## config.mk

```make
export PLATFORM = asap7
export DESIGN_NAME = pid_pwm_out
export DESIGN_NICKNAME = d
export VERILOG_FILES = /design/src/rtl/pid_pwm_out.sv
export SDC_FILE = /design/constraint.sdc
export NUM_CORES = 1
export LEC_CHECK = 0
export ABC_CLOCK_PERIOD_IN_PS = 560
export BUFFER_PORTS_ARGS = -buffer_cell BUFx2_ASAP7_75t_R
export CORE_MARGIN = 1
export CORE_UTILIZATION = 60
export CORNER = TC
export DETAILED_ROUTE_END_ITERATION = 7
export GPL_ROUTABILITY_DRIVEN = 0
export GPL_TIMING_DRIVEN = 0
export PLACE_DENSITY_LB_ADDON = 0.12
export SLEW_MARGIN = 20
export SYNTH_ARGS = -nofsm -noshare
export SYNTH_HDL_FRONTEND = slang
export SYNTH_SLANG_ARGS = --single-unit
```

## constraint.sdc

```tcl
# times in ps, capacitances in fF
create_clock -name clk_pid -period 560 [get_ports clk_pid]
set_input_delay 84 -clock clk_pid [delete_from_list [all_inputs] [get_ports clk_pid]]
set_output_delay 84 -clock clk_pid [all_outputs]
set_load 1 [all_outputs]
```

## src/rtl/pid_pwm_out.sv

```systemverilog
`default_nettype none
// ============================================================================
//  Module   : pid_pwm_out
//  Purpose  : Captures per-channel signed PID power words and drives a
//             double-buffered sign-magnitude PWM (pwm + dir) per channel,
//             with a dead period on reversal and a per-channel watchdog.
//  Revision : 1.0 - initial release
// ============================================================================
module pid_pwm_out #(
    parameter int AW  = 1,
    parameter int OW  = 12,
    parameter int PSW = 0,
    parameter int WDT = 4
) (
    input  logic              clk_pid,
    input  logic              reset_n,
    input  logic              ce,
    input  logic [AW-1:0]     a,
    input  logic [OW-1:0]     m_k,
    output logic [2**AW-1:0]  pwm,
    output logic [2**AW-1:0]  dir,
    output logic [2**AW-1:0]  run
);
    localparam int AN  = 2**AW;
    localparam int CW  = OW - 1;
    localparam int WDW = (WDT > 0) ? $clog2(WDT + 1) : 1;

    typedef enum logic [1:0] {
        S_IDLE = 2'd0,
        S_RUN  = 2'd1,
        S_GAP  = 2'd2
    } state_t;

    logic          w_tick;
    logic          w_wrap;
    logic [CW-1:0] r_cnt;

    // The most negative word has no positive twin; it clamps to full scale.
    function automatic logic [CW-1:0] f_mag(input logic [OW-1:0] m);
        logic [OW-1:0] neg;
        neg = -m;
        if (!m[OW-1])
            return m[CW-1:0];
        else if (neg[OW-1])
            return {CW{1'b1}};
        else
            return neg[CW-1:0];
    endfunction

    generate
        if (PSW > 0) begin : g_presc
            logic [PSW-1:0] r_presc;
            always_ff @(posedge clk_pid or negedge reset_n) begin
                if (!reset_n)
                    r_presc <= '0;
                else
                    r_presc <= r_presc + PSW'(1);
            end
            assign w_tick = &r_presc;
        end else begin : g_no_presc
            assign w_tick = 1'b1;
        end
    endgenerate

    always_ff @(posedge clk_pid or negedge reset_n) begin
        if (!reset_n)
            r_cnt <= '0;
        else if (w_tick)
            r_cnt <= r_cnt + CW'(1);
    end

    assign w_wrap = w_tick & (&r_cnt);

    generate
        for (genvar gi = 0; gi < AN; gi++) begin : g_ch
            state_t         r_state;
            state_t         w_state_nxt;
            logic [OW-1:0]  r_shadow;
            logic           r_fresh;
            logic [CW-1:0]  r_active;
            logic [CW-1:0]  w_active_nxt;
            logic [CW-1:0]  w_mag;
            logic           r_dir;
            logic           w_dir_nxt;
            logic           w_sgn;
            logic           w_wd_trip;
            logic [WDW-1:0] r_wd;
            logic [WDW-1:0] w_wd_nxt;
            logic           r_pwm;
            logic           r_run;

            assign w_mag     = f_mag(r_shadow);
            assign w_sgn     = r_shadow[OW-1];
            assign w_wd_trip = (WDT != 0) && (int'(r_wd) + 1 == WDT);

            always_comb begin
                w_state_nxt  = r_state;
                w_active_nxt = r_active;
                w_dir_nxt    = r_dir;
                w_wd_nxt     = r_wd;
                if (w_wrap) begin
                    if (r_fresh)
                        w_wd_nxt = '0;
                    else if (int'(r_wd) < WDT)
                        w_wd_nxt = r_wd + WDW'(1);

                    case (r_state)
                        S_GAP: begin
                            w_dir_nxt    = w_sgn;
                            w_active_nxt = w_mag;
                            w_state_nxt  = S_RUN;
                        end
                        S_IDLE, S_RUN: begin
                            if (!r_fresh && (r_state == S_IDLE || w_wd_trip)) begin
                                w_state_nxt  = S_IDLE;
                                w_active_nxt = '0;
                            end else if (w_sgn == r_dir || w_mag == '0) begin
                                w_state_nxt  = S_RUN;
                                w_active_nxt = w_mag;
                            end else begin
                                w_state_nxt  = S_GAP;
                                w_active_nxt = '0;
                            end
                        end
                        default: begin
                            w_state_nxt  = S_IDLE;
                            w_active_nxt = '0;
                        end
                    endcase
                end
            end

            always_ff @(posedge clk_pid or negedge reset_n) begin
                if (!reset_n) begin
                    r_state  <= S_IDLE;
                    r_shadow <= '0;
                    r_fresh  <= 1'b0;
                    r_active <= '0;
                    r_dir    <= 1'b0;
                    r_wd     <= '0;
                    r_pwm    <= 1'b0;
                    r_run    <= 1'b0;
                end else begin
                    r_state  <= w_state_nxt;
                    r_active <= w_active_nxt;
                    r_dir    <= w_dir_nxt;
                    r_wd     <= w_wd_nxt;
                    r_pwm    <= (r_state == S_RUN) && (r_cnt < r_active);
                    r_run    <= (r_state == S_RUN);
                    // A capture on the wrap cycle keeps fresh set for the next period.
                    if (ce && a == AW'(gi)) begin
                        r_shadow <= m_k;
                        r_fresh  <= 1'b1;
                    end else if (w_wrap) begin
                        r_fresh  <= 1'b0;
                    end
                end
            end

            assign pwm[gi] = r_pwm;
            assign dir[gi] = r_dir;
            assign run[gi] = r_run;
        end
    endgenerate

endmodule
`default_nettype wire

```

## Yosys cells after proc, flatten, opt, wreduce, memory -nomap -nowiden

Cells that the tools add are included.

| storage, ports and cells | value |
|---|---|
| output and inout bits | 6 |
| register bits after elaboration | 75 |
| word-level logic and storage cells | 87 |

| operators by class | value |
|---|---|
| $add $sub $neg | 7 |
| multiplexer cells | 23 |
| bitwise logic cells | 1 |
| eq/ne operators | 8 |
| magnitude comparators | 4 |
| reduce and logical (&&, ||, !) cells | 27 |

Operator list:

| cell | number |
|---|---|
| 2-to-1 mux 11 bit | 8 |
| AND reduction 12 bit | 4 |
| one-hot mux 11 bit (2 select lines) | 2 |
| negation 12 bit | 2 |
| zero test 11 bit | 2 |
| < comparator 11 bit | 2 |
| 2-to-1 mux 3 bit | 4 |
| adder 11 x 1 -> 11 bit (second input constant) | 1 |
| AND reduction 11 bit | 1 |
| adder 3 x 1 -> 4 bit (second input constant) | 2 |
| equality test 4 x 3 -> 1 bit (second input constant) | 2 |
| 2-to-1 mux 2 bit | 4 |
| one-hot mux 2 bit (2 select lines) | 2 |
| nonzero test 2 bit | 4 |
| adder 3 x 1 -> 3 bit (second input constant) | 2 |
| logical AND 1 bit | 6 |
| < comparator 3 bit (second input constant) | 2 |
| equality test 2 x 1 -> 1 bit (second input constant) | 2 |
| equality test 2 bit (second input constant) | 2 |
| zero test 2 bit | 2 |
| logical OR 1 bit | 4 |
| OR reduction 2 bit | 2 |
| 2-to-1 mux 1 bit | 3 |
| equality test 1 bit | 2 |
| other kinds (2) | 3 |

## Longest topological paths before layout

Gate-level depths: netlist (run 1).

| logic depth | value |
|---|---|
| depth after elaboration | 8 |
| gate-level depth with buffers | 9 |

## Least setup slack after synthesis (run 1)

Ideal clock, no wire load.

| timing | value |
|---|---|
| kind | register to register |
| start point | register r_cnt[4] |
| end point | register g_ch[1].r_active[8] |
| library setup time | 28.3 ps |
| path buffers | 2 |
| arrival | 339.4 ps |
| path slack | 192.3 ps |
| cell stages (with the launch flop) | 9 |
| clock period less this slack | 367.7 ps |
| cell sequence | DFFASRHQNx1 OR5x1 OR3x1 OR3x1 OR3x1 BUFx6f BUFx6f AO221x1 OAI22x1 |

| on the way | value |
|---|---|
| longest elaborated chain between the ends | 1 |

Ends and longest elaborated chain:

| what | line | text |
|---|---|---|
| from (decl) | 36 | `logic [CW-1:0] r_cnt;` |
| from (signal assigned) | 69 | `r_cnt <= r_cnt + CW'(1);` |
| AND reduction 11 bit | 72 | `assign w_wrap = w_tick & (&r_cnt);` |
| to (signal assigned) | 145 | `r_active <= w_active_nxt;` |
| to (decl) | 80 | `logic [CW-1:0] r_active;` |

No other way between the ends.
A chain may end at the register's enable or synchronous reset.

## Worst setup path after layout (run 1)

Ends and elaborated chain as after synthesis.

==> results.toml, run 1 <==
[run_status]
status = "completed"

[worst_hold_path]
hold_path.class = "input port to async pin"

[layout]
area_growth_pct = 14.2
multiInputGateArea_um2 = 32.4
regArea_um2 = 28.4
n_antenna_cell = 0
drive_gt1_share_pct = 26.4
n_fill_cell = 566
layout.nets = 567
fin_cells = 632

[worst_setup_path]
crit_chain = "OR5x1, OR3x1, OR3x1, OR3x1, BUFx6f, BUFx6f, AO221x1, OAI22x1"
slowest_stage = "DFFASRHQNx1"
max_stage_delay_ps = 83
r2r_end = "g_ch[1].r_active[8]"
cp_max_fo = 10
cp-endpoint = "g_ch[1].r_active[8]"
crit_top_cell = "OR3x1"
end_kind = "flip-flop"
crit_path_start_kind = "flip-flop"
path_delay_family = "simple AND/OR/NAND/NOR gates"
rr_worst_depth = 8
worstSetupPathType = "flip-flop to flip-flop"
crit_required_ps = 607
critPathArrivalTime_ps = 443
crit_path_start = "r_cnt[4]"
rrSetupSlack_ps = 164
critPathBufInv = 2
r2r-start = "r_cnt[4]"
cp_num_cells = 8

[yosys]
synthDistinctLibCells = 41
ys.flop_type = "DFFASRHQNx1"
synthCells = 443
synth_seq_cells = 75
synthArstFlopShare_pct = 100
ys_seq_area_share_pct = 43.6
synth_area_um2 = 65.2
syn_avg_cell_area_um2 = 0.147
ys_warn_count = 1

[grt]
overflow = 0
grt_pass1_vias = 4009
grt_max_degree = 33
gr-usage-all-layers_pct = 9.51
grt_pass1_wl_mm = 1.88

[sta]
rsz0062_at_grt = "false"
setup_tns_ps = 0
whs_ps = 9.71
hold_viol = 0
fin_crit_ps = 396
slew_viol_final = 0
skew_ps = 7.36
slew_headroom_pct = 78.3
max_freq_mhz = 2520
setup_violations = 0
worstMarginPinSlew_ps = 69.6
worst_slack_ps = 164
fin_crit_sh_pct = 70.8

[floorplan]
dieHeight_um = 12.4
die_w_um = 12.4
ioPinCount = 22
design.die.area_um2 = 154
fp-row-count = 38
core_area_um2 = 106
start_util_pct = 61.3

[clock_tree]
clkTransAtPathRegs_ps = 42
ctsHoldBuffers = 0
cts.htree.levels = 3
cts_root_buffer = "BUFx2"
cts_tree = "done"
cts_resized = 0
numCtsBuffers = 9
clockBufferDepth = 2
clock_sinks = 75
clock_latency_ps = 68
cts_setup_buffers = 0

[power]
p_sw_mw = 0.109
p_int_mw = 0.185
ir_drop_mv = 1.54
sw_frac_of_total_pct = 37.0
power.density_mw_per_mm2 = 3950
leakagePower_nw = 53.7
p_comb_share_pct = 25.8
clockPowerShare_pct = 34.1
total_power_mw = 0.294
seqPwrFrac_pct = 40.0

[placement]
dp_hpwl_um = 885
dp_slack_ps = 172
io_buffers = 21
dp.cells = 616

[drt]
wirelength_mm = 1.13
routedWlPerCell_um = 1.79
drc = 0
drt_iter0_drc = 149
via_per_inst = 6.94
num_vias = 4387
drtPass1Iterations = 4
antenna_left = 0

[run]
cap_violations = 0
[placed cells by master, fill, tap and decap left out, types with 3 or more instances in the layout]
cell          n
DFFASRHQNx1  75
TIEHIx1      75
AO21x1       52
BUFx2        51
INVx1        48
NOR2x1       28
AND2x2       23
OR3x1        19
OAI22x1      19
NAND2x1      18
AND3x1       14
XNOR2x2      13
OAI21x1      12
AND4x1        9
AO221x1       8
OA21x2        7
XOR2x2        7
OA211x2       7
AND5x1        7
AOI21x1       6
AOI22x1       5
OR2x2         5
AO22x2        5
AO31x2        4
BUFx3         4
OR5x1         3
NOR3x1        3
INVx4         3
[how the worst min path moves through the flow]
| stage | slack [ps] | from | cells after the start | to |
|---|---|---|---|---|
| 2_1_floorplan | 53 | r_cnt[0] | 0 | r_cnt[0] |
| 3_3_place_gp | 56 | r_cnt[0] | 0 | r_cnt[0] |
| 3_5_place_dp | 57 | r_cnt[0] | 0 | r_cnt[0] |
| 4_1_cts | 9 | reset_n | 1 | g_ch[0].r_wd[1] |
| 5_1_grt | 4 | reset_n | 1 | g_ch[0].r_wd[1] |
| 6_report | 10 | reset_n | 1 | g_ch[0].r_wd[1] |
[per-stage QoR]
| stage | util, % | cell area, um^2 |
|---|---|---|
| after global placement | 67.9 | 72.2 |
| final | 70.0 | 74.5 |
| after CTS | 70.0 | 74.5 |
| after detailed placement | 68.5 | 72.9 |
| after floorplan | - | 68.5 |
| after global routing | 70.0 | 74.5 |
[cell families (layout without fill, tap and decap cells)]
kind of cell / count (synthesis) / after routing / share of synthesized area, %
XOR/XNOR: 20 / 20 / 4.92
AO/OA/AOI/OAI: 136 / 136 / 24.8
AND/OR/NAND/NOR: 133 / 133 / 19.5
flip-flops: 75 / 75 / 43.6
other: 1 / 75 / 0.0670
adder cells (fa/ha/maj): 2 / 2 / 0.402
buffers and inverters: 76 / 115 / 6.70
[area by class of cell]
cell class	instances	share of cell area, %
Tie cell	75	4.40
Sequential cell	75	38.2
Buffer	28	3.05
Timing Repair Buffer	23	2.94
Tap cell	76	2.98
Clock inverter	4	0.489
Multi-Input combinational cell	291	43.5
Inverter	48	2.82
Clock buffer	12	1.66
[worst register-to-register path, stage by stage, from the launching register on]
cell and delay (ps):
DFFASRHQNx1 83, OR5x1 62, OR3x1 45, OR3x1 46, OR3x1 37, BUFx6f 24
BUFx6f 27, AO221x1 36, OAI22x1 16
[metal layers]
layer / track usage (%) / routed length (um) / vias to the layer above
M1: - / - / 1700
M2: 20.6 / 416 / 2457
M3: 20.9 / 609 / 210
M4: 1.95 / 83 / 20
M5: 2.80 / 20 / 0
M6: 0 / 0 / 0
M7: 0 / 0 / -
[cells in the mapped netlist (8+ instances only)]
master	count	area share (%)
DFFASRHQNx1	75	44
AND2x2	23	3.1
AND3x1	14	1.9
OAI22x1	19	4.2
AO221x1	8	1.8
NAND2x1	18	2.4
NOR2x1	28	3.8
OAI21x1	12	2.1
AND4x1	9	1.4
INVx1	48	3.2
OR3x1	19	2.5
BUFx2	22	2.5
AO21x1	52	7.0
XNOR2x2	13	3.2
[flip-flops by register name (all words and copies together), names as in the netlist]
register       cells
g_ch.r_dir         2
g_ch.r_shadow     24
g_ch.r_fresh       2
g_ch.r_run         2
g_ch.r_wd          6
g_ch.r_active     22
g_ch.r_pwm         2
g_ch.r_state       4
r_cnt             11
[power by group through the flow]
stage	sequential, mW	clock, mW	combinational (mW)
after floorplan	0.120	0	0.0638
after global placement	0.122	0	0.0736
after global routing	0.118	0.105	0.0803
final	0.118	0.100	0.0760
after CTS	0.118	0.101	0.0761
after detailed placement	0.122	0	0.0760
(Power assumes the default switching activity.)
==> run 2: changes to the inputs <==
--- a/config.mk
+++ b/config.mk
@@ -5,10 +5,10 @@
 export SDC_FILE = /design/constraint.sdc
 export NUM_CORES = 1
 export LEC_CHECK = 0
-export ABC_CLOCK_PERIOD_IN_PS = 560
+export ABC_CLOCK_PERIOD_IN_PS = 328
 export BUFFER_PORTS_ARGS = -buffer_cell BUFx2_ASAP7_75t_R
 export CORE_MARGIN = 1
-export CORE_UTILIZATION = 60
+export CORE_UTILIZATION = 56
 export CORNER = TC
 export DETAILED_ROUTE_END_ITERATION = 7
 export GPL_ROUTABILITY_DRIVEN = 0
==> constraint.sdc (replaced) <==
# times in ps, capacitances in fF
create_clock -name clk_pid -period 328 [get_ports clk_pid]
set_input_delay 49.2 -clock clk_pid [delete_from_list [all_inputs] [get_ports clk_pid]]
set_output_delay 49.2 -clock clk_pid [all_outputs]
set_load 1 [all_outputs]
==> results.toml, run 2 (synthesized netlist as in run 1, its figures left out) <==
[placement]
io_buffers = 21
placed_area_um2 = 73.2
dp.cells = 618
dp_hpwl_um = 873

[sta]
whs_ps = 6.65
max_freq_mhz = 2760
skew_ps = 4.97
rsz0062_at_grt = "true"
worst_slack_ps = -34.6
fin_crit_sh_pct = 111
slew_headroom_pct = 79.6
worstMarginPinSlew_ps = 65.4
slew_viol_final = 0
hold_viol = 0
setup_violations = 32
fin_crit_ps = 363

[floorplan]
start_util_pct = 57.7
ioPinCount = 22
die_w_um = 12.8
dieHeight_um = 12.8
design.die.area_um2 = 164
core_area_um2 = 113
fp-row-count = 39

[power]
leakagePower_nw = 60.6
ir_drop_mv = 3.18
total_power_mw = 0.523
power.density_mw_per_mm2 = 6670

[run_status]
violations = "negative setup slack"
status = "finished, violations left"

[grt]
overflow = 0
gr-usage-all-layers_pct = 9.15
grt_pass1_wl_mm = 1.95
grt_pass1_vias = 4063
grt_max_degree = 38

[layout]
reg_top3 = "g_ch.r_shadow: 24 flops, g_ch.r_active: 22 flops, r_cnt: 11 flops"
n_fill_cell = 588
mostFrequentLayoutCells = "75 x DFFASRHQNx1, 75 x TIEHIx1, 52 x AO21x1"
layout.nets = 597
fin_cells = 662
n_antenna_cell = 0
largest_reg_flops = 24
drive_gt1_share_pct = 30.8
area_growth_pct = 20.2
regMostFlops = "g_ch.r_shadow"
design_area_um2 = 78.4

[worst_setup_path]
crit_required_ps = 373
crit_path_start = "r_cnt[2]"
slowest_stage = "DFFASRHQNx1"
critPathArrivalTime_ps = 407
worstSetupPathType = "flip-flop to flip-flop"
crit_top_cell = "OR3x1"
cp_max_fo = 6
end_kind = "flip-flop"
r2r-start = "r_cnt[2]"
max_stage_delay_ps = 66
crit_path_start_kind = "flip-flop"
crit_chain = "OR5x1, OR3x1, OR3x1, OR3x1, BUFx6f, OR3x1, NAND2x1, OA21x2"

[clock_tree]
numCtsBuffers = 9
clkTransAtPathRegs_ps = 23
clockBufferDepth = 2
clock_latency_ps = 64
clock_sinks = 75
cts.htree.levels = 3
cts_root_buffer = "BUFx4"
cts_tree = "done"

[drt]
wirelength_mm = 1.18
num_vias = 4580
wl_m4_um = 89
highest_layer = "M5"
via_per_inst = 6.92
drc = 0
drt_iter0_drc = 131
wl_m3_um = 639
wl_m2_um = 432
drtPass1Iterations = 4
routedWlPerCell_um = 1.78
antenna_left = 0

[run]
cap_violations = 0

[worst_hold_path]
hold_path.class = "input port to flip-flop"
hold_start = "m_k[9]"
run 2: cell count changes in the layout (fill, tap and decap cells not counted), moves of 2 or more:
cell / change
INVx4: -3
AND5x2: +2
BUFx4: +9
BUFx2: -7
BUFx3: +22
BUFx6f: +4
run 2: layer usage:
layer,global-route usage [%],vias to the layer above
M7,0,-
M6,0,0
M5,2.21,0
M4,2.31,24
M3,19.6,225
M2,20.6,2570
M1,-,1761
run 2: path summary, 6_finish.rpt:
check / end / slack (ps) / cells after the start
hold reg to reg: g_ch[1].r_active[9] / 57 / 1
min in group asynchronous: g_ch[0].r_shadow[3] / 11 / 3
setup / recovery: g_ch[1].r_dir / -35 / 8
setup reg to reg: g_ch[1].r_dir / -35 / 8
hold / removal: g_ch[0].r_shadow[9] / 7 / 2
max in group asynchronous: g_ch[1].r_active[7] / 282 / 3
run 2: worst max-delay path: cells and delay by family, from the launching register on:
kind / cells / cell delay [ps]
buf+inv: 1 / 26
compound gates: 1 / 23
simple gates: 6 / 224
flops: 1 / 66
run 2: per-stage QoR:
stage / setup WS [ps] / TNS [ps] / util [%]
final: -34.6 / -811 / 69.3
after global routing: -39.5 / -970 / 69.3
after CTS: -32.4 / -830 / 68.5
after detailed placement: -59.4 / -1611 / 64.7
after global placement: -57.9 / -1562 / 64.1
after floorplan: -36.7 / -826 / -
run 2: area by class of cell:
| cell class | count | area, um^2 | area share (%) |
|---|---|---|---|
| inverters | 48 | 2.10 | 2.68 |
| repair buffers | 53 | 4.99 | 6.36 |
| well taps | 78 | 2.27 | 2.90 |
| flip-flops and latches | 75 | 28.4 | 36.3 |
| multi-input cells | 292 | 33.2 | 42.4 |
| clock buffers | 13 | 1.57 | 2.01 |
| tie cells | 75 | 3.28 | 4.18 |
| plain buffers | 27 | 2.43 | 3.11 |
| clock inverters | 1 | 0.0729 | 0.0930 |
run 2: where the power goes:
| part | leakage, nW | internal, mW | switching (mW) |
|---|---|---|---|
| registers | 11.6 | 0.187 | 0.0138 |
| clock network | 2.07 | 0.0890 | 0.0887 |
| logic | 46.9 | 0.0688 | 0.0757 |
| total | 60.6 | 0.345 | 0.178 |
run 2: timing repair:
| item | 4_1_cts | 5_1_grt |
|---|---|---|
| gates resized for setup | 15 | 5 |
| pin swaps | 8 | 13 |
| setup buffers | 19 | 10 |
| cloned | 2 | 2 |
| hold buffers | 2 | 0 |
| hold endpoints to repair | 3 | 0 |
| endpoints found under the setup margin | 36 | 37 |
